==> src/rtl/add_word_sequencer.sv <==
// Multi-word adder sequencer: feeds an external 32-bit combinational adder one word per
// cycle (LSW first), chains carries, and returns the full-width sum over valid/ready.
//   state | meaning
//   IDLE  | ready for a new operand set
//   CALC  | one operand word per cycle through the adder
//   DONE  | result held on the output port until accepted
module add_word_sequencer #(
  parameter int WORDS = 2
) (
  input  logic                  clk_i,
  input  logic                  rst_ni,
  input  logic                  in_valid_i,
  output logic                  in_ready_o,
  input  logic [32*WORDS-1:0]   in_a_i,
  input  logic [32*WORDS-1:0]   in_b_i,
  input  logic                  in_cin_i,
  output logic [31:0]           add_a_o,
  output logic [31:0]           add_b_o,
  output logic                  add_cin_o,
  input  logic [31:0]           add_sum_i,
  input  logic                  add_cout_i,
  output logic                  out_valid_o,
  input  logic                  out_ready_i,
  output logic [32*WORDS-1:0]   out_sum_o,
  output logic                  out_cout_o
);

  localparam int W  = 32 * WORDS;
  localparam int IW = (WORDS > 1) ? $clog2(WORDS) : 1;

  typedef enum logic [1:0] {IDLE, CALC, DONE} state_e;

  state_e          state_q, state_d;
  logic [W-1:0]    a_q, a_d, b_q, b_d;
  logic            cin_q, cin_d;
  logic [IW-1:0]   idx_q, idx_d;
  logic            carry_q, carry_d;
  logic [W-1:0]    acc_q, acc_d;
  logic [W-1:0]    out_sum_q, out_sum_d;
  logic            out_cout_q, out_cout_d;

  always_ff @(posedge clk_i or negedge rst_ni) begin
    if (!rst_ni) begin
      state_q <= IDLE;
    end else begin
      state_q <= state_d;
    end
  end

  always_ff @(posedge clk_i or negedge rst_ni) begin
    if (!rst_ni) begin
      a_q        <= '0;
      b_q        <= '0;
      cin_q      <= 1'b0;
      idx_q      <= '0;
      carry_q    <= 1'b0;
      acc_q      <= '0;
      out_sum_q  <= '0;
      out_cout_q <= 1'b0;
    end else begin
      a_q        <= a_d;
      b_q        <= b_d;
      cin_q      <= cin_d;
      idx_q      <= idx_d;
      carry_q    <= carry_d;
      acc_q      <= acc_d;
      out_sum_q  <= out_sum_d;
      out_cout_q <= out_cout_d;
    end
  end

  always_comb begin
    state_d    = state_q;
    a_d        = a_q;
    b_d        = b_q;
    cin_d      = cin_q;
    idx_d      = idx_q;
    carry_d    = carry_q;
    acc_d      = acc_q;
    out_sum_d  = out_sum_q;
    out_cout_d = out_cout_q;
    case (state_q)
      IDLE: begin
        if (in_valid_i) begin
          a_d     = in_a_i;
          b_d     = in_b_i;
          cin_d   = in_cin_i;
          idx_d   = '0;
          acc_d   = '0;
          state_d = CALC;
        end
      end
      CALC: begin
        acc_d[32*int'(idx_q) +: 32] = add_sum_i;
        carry_d = add_cout_i;
        if (idx_q == IW'(WORDS - 1)) begin
          // Output registers load only here so out_* stay frozen outside DONE entry.
          out_sum_d  = acc_d;
          out_cout_d = add_cout_i;
          state_d    = DONE;
        end else begin
          idx_d = idx_q + IW'(1);
        end
      end
      DONE: begin
        if (out_ready_i) state_d = IDLE;
      end
      default: state_d = IDLE;
    endcase
  end

  always_comb begin
    in_ready_o  = (state_q == IDLE);
    out_valid_o = (state_q == DONE);
    out_sum_o   = out_sum_q;
    out_cout_o  = out_cout_q;
    add_a_o     = '0;
    add_b_o     = '0;
    add_cin_o   = 1'b0;
    if (state_q == CALC) begin
      add_a_o   = a_q[32*int'(idx_q) +: 32];
      add_b_o   = b_q[32*int'(idx_q) +: 32];
      add_cin_o = (idx_q == '0) ? cin_q : carry_q;
    end
  end

endmodule
==> config.mk <==
export PLATFORM = ihp-sg13g2
export DESIGN_NAME = add_word_sequencer
export DESIGN_NICKNAME = d
export VERILOG_FILES = /design/src/rtl/add_word_sequencer.sv
export SDC_FILE = /design/constraint.sdc
export NUM_CORES = 1
export LEC_CHECK = 0
export ABC_AREA = 1
export BUFFER_PORTS_ARGS = -buffer_cell sg13g2_buf_2
export CORE_MARGIN = 17
export CORE_UTILIZATION = 35
export DETAILED_ROUTE_END_ITERATION = 6
export PLACE_DENSITY = 0.67
export SLEW_MARGIN = 0
export SYNTH_ARGS = -nofsm -noshare
export SYNTH_HDL_FRONTEND = slang
export SYNTH_SLANG_ARGS = --single-unit
export TNS_END_PERCENT = 100
==> constraint.sdc <==
create_clock -name clk_i -period 0.85 [get_ports clk_i]
set_input_delay 0 -clock clk_i [delete_from_list [all_inputs] [get_ports clk_i]]
set_output_delay 0 -clock clk_i [all_outputs]
set_load 0.03 [all_outputs]
======== Word-level counts from Yosys, hierarchy flattened ========
Cells that the tools add are included.
storage, ports and cells
  word-level logic and storage cells ...... 40
  output and inout port bits .............. 132
  register bits after elaboration ......... 262
  input port bits ......................... 166
cells by class
  shift operators ......................... 4
  reduce and logical (&&, ||, !) cells .... 6
  add/subtract/negate cells ............... 2
  eq/ne operators ......................... 5
  muxes and demuxes ....................... 14
operators with widths
  operator                                                                  number
  64-bit one-hot mux with 2 select lines                                    1
  64-bit by 7-bit indexed part select with 32-bit output                    2
  64-bit bitwise mux                                                        1
  32-bit two-way mux                                                        2
  64-bit two-way mux                                                        1
  32-bit by 33-bit variable shift with 64-bit output, first input constant  1
  32-bit by 33-bit indexed part select with 64-bit output                   1
  6-bit negator with 33-bit output                                          1
  2-bit two-way mux                                                         3
  2-bit one-hot mux with 3 select lines                                     1
  2-bit AND reduction                                                       3
  1-bit two-way mux                                                         4
  2-bit != test, second input constant                                      2
  3-bit AND reduction                                                       1
  2-bit by 1-bit == test with 1-bit output, second input constant           1
  2-bit == test, second input constant                                      1
  2-bit zero test                                                           1
  2-bit by 1-bit != test with 1-bit output, second input constant           1
  1-bit one-hot mux with 2 select lines                                     1
  2-bit nonzero test                                                        1
  1-bit adder, second input constant                                        1

======== Longest topological paths before layout ========
Gate-level depths: netlist (run 1).
  word-level depth ........................ 4
  gate-level depth with buffers ........... 8
  gate-level depth less buffers ........... 5

======== Worst setup path after synthesis (run 1) ========
OpenSTA, ideal clock, no wires.
  path type ............................... register to register
  start ................................... register state_q[0]
  end ..................................... register a_q[0]
  data arrival time ....................... 793 ps
  setup time .............................. 119 ps
  cell stages (with the launch flop) ...... 9
  setup slack ............................. -61 ps
  period minus slack after synthesis ...... 911 ps
  cells stage by stage .................... dfrbpq_1 > buf_8 > nor2_2 > nand2_1 > buf_2 > buf_8 > buf_4 > nand2_1 > nand2_1
on the way
  word-level cells in the longest chain between the ends .. 2
ends and longest elaborated chain
  what                           RTL line  text
  start: declaration             33        state_e state_q, state_d;
  start signal: assignment       46        state_q <= state_d;
  2-bit zero test                -
  via in_ready_o                 13        output logic in_ready_o,
  2-bit AND reduction (no line)  -
  end signal: assignment         52        a_q <= '0;
  end signal: assignment         61        a_q <= a_d;
  end: declaration               34        logic [W-1:0] a_q, a_d, b_q, b_d;
The timed path passes the listed nets, and every way through them passes these cells.
A chain may end at the register's enable or synchronous reset.

======== Worst setup path in the final report (run 1) ========
  start ................................... register state_q[0]
  end ..................................... output add_a_o[8]
on the way
  word-level cells in the longest chain between the ends .. 2
ends and longest elaborated chain
  what                                      RTL line  text
  2-bit by 1-bit == test with 1-bit output  120       if (state_q == CALC) begin
  32-bit two-way mux                        120
  end: declaration                          17        output logic [31:0] add_a_o,
Every way passes these cells.

==> key figures, run 1 <==
Status
  • Status: finished, violations left
  • Failing checks: setup timing

GRT
  • Initial antenna violation count: 1
  • Vias in the first global route: 11572
  • Largest net degree at the start of global routing: 9
  • GRT Overall Usage: 9.86%
  • Grt ovf: 0
  • First-pass GRT wire length: 86300 um

Clocking
  • Clock insertion delay at the later pin of the skew report: 0.29 ns
  • H-tree depth reported by CTS: 3
  • Num CTS Buffers: 38
  • Clk root buf: buf_8
  • CTS clock-pin slew for the worst setup and hold paths: 0.03 ns
  • CTS tree: done
  • Max clock buf depth: 3
  • CTS Sinks: 230

STA
  • Max-slew violations: 0
  • Final setup fails: between 200 and 300
  • Max-fanout violation count: 0
  • Crit path time final: 1.23 ns
  • Slew @ Worst Pin: 0.257 ns
  • Tcrit/Tclk final: 145%
  • Hold WS: 0.0866 ns
  • FMAX: 814 MHz
  • Setup WS post-layout: -0.379 ns
  • Final hold vios: 0
  • Final TNS setup: -54.05 ns
  • Worst-case clock skew: 0.00592 ns
  • RSZ-0062 raised after global routing: true
  • Relative slew slack: approximately 90%

Route
  • Drc violations: 0
  • Wirelength per Cell: around 32 um
  • DR vias/cell: 5.71
  • 1st-pass router iterations: 5
  • Iter 0 DRT Violations: between 600 and 700
  • Vias: roughly 11000
  • Metal2 wire length: 33300 um
  • Routed wire length on Metal4: between 3000 and 4000 um
  • WL final: approximately 64000 um
  • Final ANT Viol Nets: 0
  • Uppermost routed layer: Metal5
  • Metal3 wire length: 26600 um

Yosys
  • Synth warn: 1
  • Compound-Gate Fraction of Synth Area: 0.153%
  • Syn Nets: 1479
  • Post-synthesis sequential area ratio: between 50% and 60%
  • Post-synthesis xor/xnor area fraction: 0%
  • #FFs+latches synth: 230
  • Synthesized cell area: ~20000 sq um
  • Mux cell area share after synthesis: 0%
  • Avg Cell Area, Syn: around 15 sq um
  • Simple-gate share of the synthesized area: around 36%
  • Largest family of logic cells by synthesized area: simple AND/OR/NAND/NOR gates
  • Post-Syn Instances: 1313
  • Synth unique cells: 15

Worst setup path
  • Slowest Stage Delay on Critical Path: roughly 0.2 ns
  • Critical Path AT: about 1.2 ns
  • Worst Setup End Kind: output port
  • Crit path top cell by count: buf_8
  • Crit path buf inv count: 5
  • Slowest-stage cell, CP: dfrbpq_2
  • Critical-path cell list: inv_2 > nor2_2 > buf_8 > buf_16 > buf_8 > nand3_1 > nand2_2 > buf_8
  • Delay-heaviest family, CP: buffers and inverters
  • Worst Path Required: 0.85 ns
  • CP max FO: 7
  • Crit path kind: reg2out
  • Startpoint Class: flip-flop

Place
  • Placed cells: 1738
  • Detailed Place HPWL: 38500 um
  • Gpl congestion: 0.609
  • IO Port Bufs: roughly 300

Finish
  • Register area: 11300 sq um
  • Commonest non-fill, non-tap cell in the layout: nand2_1
  • Fin util: 60.5%
  • Layout Nets: ~2200
  • Fraction of layout cells with a size suffix above 1: 45.5%
  • Finished Layout Cells: 1988
  • Antenna diodes: 0
  • Area of the multi-input gates: between 8000 and 9000 sq um
  • Leading cell types in the layout, fill and taps excluded: nand2_1, nand2_2, buf_2
  • Area delta synth->final: 68.5%
  • # fillers: roughly 2600

Floorplan
  • Core area: 56000 sq um
  • Die Area: 74900 sq um
  • # Taps: 0
  • Die height: 274 um
  • Starting density of the core: 35.9%
  • Rows: 62
  • Chip width: 274 um
  • I/O pin cnt: 298

Pwr
  • Power Total: 58300 uW
  • Pleak: 1.83 uW
  • Max VDD drop: 74.0 mV
  • Pwr/cell area: 1720 nW/um^2

Min path
  • Hold Crit Class: in2reg

Job
  • Max Cap Viol: 0
==> sequential cells by signal, summed over array words and instances (netlist names) <==
signal      flops
b_q            64
out_cout_o      1
state_q         2
acc_q          32
a_q            64
cin_q           1
idx_q           1
carry_q         1
out_sum_o      64
==> worst min-delay path, delay by kind of cell <==
kind | cells | cell delay, ns
and+or+nand+nor | 3 | 0.16
buffers and inverters | 2 | 0.17
==> final cells by class <==
type / instances / share of cell area [%]
Clock buffer: 41 / 4.91
Clock inverter: 1 / 0.0214
Inverter: 5 / 0.0964
Multi-Input combinational cell: 985 / 25.5
Sequential cell: 230 / 33.3
Timing Repair Buffer: 726 / 36.2
==> final timing paths <==
check	startpoint	endpoint	slack, ns	cells after the start
max reg2reg	state_q[0]$_DFFE_PN0P_	out_sum_o[34]$_DFFE_PN0P_	-0.28	9
max	state_q[0]$_DFFE_PN0P_	add_a_o[8]	-0.38	8
min in group asynchronous	rst_ni	a_q[61]$_DFFE_PN0P_	0.12	3
max in group asynchronous	rst_ni	a_q[23]$_DFFE_PN0P_	0.36	5
min	in_valid_i	acc_q[0]$_DFFE_PN0P_	0.09	5
min reg2reg	out_sum_o[59]$_DFFE_PN0P_	out_sum_o[59]$_DFFE_PN0P_	0.28	2
==> stage by stage <==
stage | instance area [sq um] | setup slack (ns)
after floorplan | 20100 | -0.0544
after global placement | 24400 | -0.159
after detailed placement | 24500 | -0.349
after CTS | 30900 | -0.341
after global routing | 33900 | -0.471
final | 33900 | -0.379
==> routing by layer <==
metal / vias up / GRT usage, %
Metal1: 5585 / -
Metal2: 5360 / 23.8
Metal3: 403 / 15.9
Metal4: 12 / 0.716
Metal5: - / 0
==> cells by family (layout without fill, tap and decap cells) <==
family                 count (synthesis)  count (layout)
AND/OR/NAND/NOR                      982             982
flip-flops                           230             230
AO/OA/AOI/OAI                          3               3
buffers and inverters                 98             773
==> synth_stat cells <==
master    number  area share [%]
nand2_1      877              32
dfrbpq_1     230              56
nand3_1       98             4.4
buf_8         34             4.0
buf_2         29             1.3
buf_4         22             1.6
buf_1          8            0.29
inv_1          3           0.081
nor2_2         3            0.16
inv_2          2           0.072
nor2_1         2           0.072
o21ai_1        2           0.090
a21o_1         1           0.063
nand2b_1       1           0.045
nor3_2         1           0.081
==> where the power goes <==
group          internal (uW)  switching (uW)
clock network           6240            3330
registers              21300            2230
logic                  13300           11800
==> timing repair <==
action                     CTS  global route
hold endpoints to repair   197             0
pin swaps                   35           135
gates resized for setup    265           396
setup endpoints to repair  293           296
setup buffers               25            25
hold buffers               163             0
No activity file was read; power rests on OpenSTA's default activity.
==> run 2, diff against run 1 <==
==> constraint.sdc (replaced) <==
create_clock -name clk_i -period 0.85 [get_ports clk_i]
set_input_delay 0.2125 -clock clk_i [delete_from_list [all_inputs] [get_ports clk_i]]
set_output_delay 0.2125 -clock clk_i [all_outputs]
set_load 0.03 [all_outputs]
==> run 2 against run 1 <==
Against the previous run:
- the flow still finishes with violations (setup timing)
- clock skew grew 0.0072 ns
- clock-buffer cell count is the same
- sequential share of layout area grew 5.2 points
- die area is the same
- total power shrank 7.8%
- clock power shrank 1%
- hold slack lost 0.0036 ns
- global-route usage shrank 1.6 points
- critical path depth is the same
- non-clock buffer count shrank 178
- highest routed layer is now Metal4
==> key figures, run 2 (synthesis results as in run 1) <==
Pwr
  • Pleak: 1.97 uW (+7.5%)
  • Max VDD drop: 65.0 mV (-12%)
  • Pwr/cell area: 1830 nW/um^2 (+6.6%)

GRT
  • Largest net degree at the start of global routing: 9 (unchanged)
  • Vias in the first global route: 10428 (-9.9%)
  • Routing usage on Metal2: 19.1% (-4.6 points)
  • Metal3 usage: 14.5% (-1.4 points)
  • Metal4 usage: 0% (-0.72 points)
  • GRT Overall Usage: 8.29% (-1.6 points)
  • First-pass GRT wire length: 73200 um (-15%)
  • Initial antenna violation count: 0 (-1)
  • Layer with the highest usage: Metal2
  • Grt ovf: 0 (unchanged)

Route
  • Wirelength per Cell: 27.6 um (-14%)
  • DR vias/cell: 5.38 (-5.9%)
  • 1st-pass router iterations: 4 (-1)
  • Drc violations: 0 (unchanged)
  • Iter 0 DRT Violations: 398 (-41%)
  • Final ANT Viol Nets: 0 (unchanged)
  • Vias: 9735 (-14%)
  • WL final: 49900 um (-22%)

STA
  • Final hold vios: 0 (unchanged)
  • Max-fanout violation count: 0 (unchanged)
  • Crit path time final: 1.41 ns (+0.183 ns)
  • Slew @ Worst Pin: 0.237 ns (-0.0207 ns)
  • Hold WS: 0.0830 ns (-0.00362 ns)
  • Max-slew violations: 0 (unchanged)
  • FMAX: 708 MHz (-13%)
  • Setup WS post-layout: -0.562 ns (-0.183 ns)
  • Relative slew slack: 90.6% (+0.83 points)
  • RSZ-0062 raised after global routing: true
  • Tcrit/Tclk final: 166% (+22 points)
  • Final setup fails: 295 (+2.1%)
  • Worst-case clock skew: 0.0131 ns (+0.00717 ns)

Clocking
  • CTS tree: done
  • Num CTS Buffers: 38 (unchanged)
  • # hold bufs at CTS: 0 (-100%)
  • CTS Sinks: 230 (unchanged)
  • Max clock buf depth: 3 (unchanged)
  • H-tree depth reported by CTS: 3 (unchanged)
  • Clk root buf: buf_8
  • Clock insertion delay at the later pin of the skew report: 0.29 ns (about the same)
  • CTS clock-pin slew for the worst setup and hold paths: 0.03 ns (about the same)

Finish
  • Fin util: 52.3% (-8.1 points)
  • Fraction of layout cells with a size suffix above 1: 42.0% (-3.4 points)
  • Layout Nets: 1974 (-8.3%)
  • Leading cell types in the layout, fill and taps excluded: nand2_1, buf_2, dfrbpq_1
  • Antenna diodes: 0 (unchanged)
  • Commonest non-fill, non-tap cell in the layout: nand2_1
  • Fin area: 29300 sq um (-13%)
  • Area delta synth->final: 45.8%

Place
  • Detailed Place HPWL: 38500 um (about the same)
  • Gpl congestion: 0.607 (-0.38%)
  • IO Port Bufs: 297 (unchanged)
  • DP Worst Slack: -0.334 ns (+0.0154 ns)
  • Placed inst area: 25000 sq um (+1.9%)

Min path
  • Hold Crit Class: in2reg
  • Hold_sp: in_a_i[14]
  • Worst Hold Path EP: a_q[14]$_DFFE_PN0P_
  • Hold path depth: 3 (-2)

Worst setup path
  • Crit path kind: reg2out
  • R2R depth: 10 (+1)
  • Worst Setup End Kind: output port
  • Startpoint Class: flip-flop
  • End of the worst register-to-register path: a_q[30]$_DFFE_PN0P_
  • RR Startpoint: state_q[1]$_DFFE_PN0P_
  • Critical Path AT: 1.20 ns (-0.03 ns)
  • Setup slack, reg-to-reg: -0.26 ns (+0.02 ns)
  • Worst Path Required: 0.64 ns (-0.21 ns)
  • CP max FO: 7 (unchanged)

Status
  • Status: finished, violations left
  • Failing checks: setup timing

Floorplan
  • Die height: 274 um (unchanged)
  • Die Area: 74900 sq um (unchanged)
  • Rows: 62 (unchanged)
  • Starting density of the core: 35.9% (unchanged)
  • Core area: 56000 sq um (unchanged)
  • I/O pin cnt: 298 (unchanged)
  • # Taps: 0 (unchanged)
  • Chip width: 274 um (unchanged)

Job
  • Max Cap Viol: 0 (unchanged)
## run 2: cell types whose count changed in the layout (fill, tap and decap cells not counted)
cell / delta
buf_8: +11
dlygate4sd3_1: -163
buf_1: -8
nand2_2: -136
nand2_1: +136
inv_2: -1
buf_2: +22
inv_4: +1
buf_16: -40
## run 2: per-stage QoR
step	power, uW	TNS, ns	instances
2_1_floorplan	33700	-14.33	1313
3_3_place_gp	39200	-55.29	1741
3_5_place_dp	39500	-65.69	1746
4_1_cts	51900	-65.38	1796
5_1_grt	56100	-93.24	1810
6_report	53700	-71.18	1810
## run 2: worst max path at each step
| stage | end | startpoint |
|---|---|---|
| 2_1_floorplan | add_a_o[0] | state_q[0]$_DFFE_PN0P_ |
| 3_3_place_gp | add_a_o[23] | idx_q$_DFFE_PN0P_ |
| 3_5_place_dp | out_sum_o[8]$_DFFE_PN0P_ | idx_q$_DFFE_PN0P_ |
| 4_1_cts | add_b_o[15] | state_q[1]$_DFFE_PN0P_ |
| 5_1_grt | add_b_o[4] | state_q[1]$_DFFE_PN0P_ |
| 6_report | add_b_o[4] | state_q[1]$_DFFE_PN0P_ |
## run 2: power by group
part,internal (uW),total [uW],switching [uW]
registers,21300,23200,1930
logic,10700,21000,10300
clock network,6240,9470,3230
total,38300,53700,15400
## run 2: what timing repair did
item | in CTS | in global routing
resized for setup | 206 | 127
cloned | 0 | 0
pin swaps | 37 | 22
setup buffers | 9 | 14
setup endpoints to repair | 306 | 358
## run 2: layout make-up
| type | instances | area (sq um) |
|---|---|---|
| Sequential cell | 230 | 11300 |
| Fill cell | 3055 | 26700 |
| Inverter | 5 | 36.3 |
| Multi-Input combinational cell | 985 | 8140 |
| Clock inverter | 1 | 7.26 |
| Clock buffer | 41 | 1660 |
| Timing Repair Buffer | 548 | 8180 |
## run 2: metal layers
layer,vias to the layer above,wire (um)
Metal1,5221,-
Metal3,76,23600
Metal4,0,480
Metal5,-,0
Metal2,4438,25800
## run 2: critical path: stages, from the launching register on
cell	delay (ns)
dfrbpq_2	0.19
buf_4	0.08
nor2_2	0.08
buf_8	0.12
buf_16	0.09
buf_8	0.07
nand3_1	0.11
nand2_2	0.09
buf_8	0.09
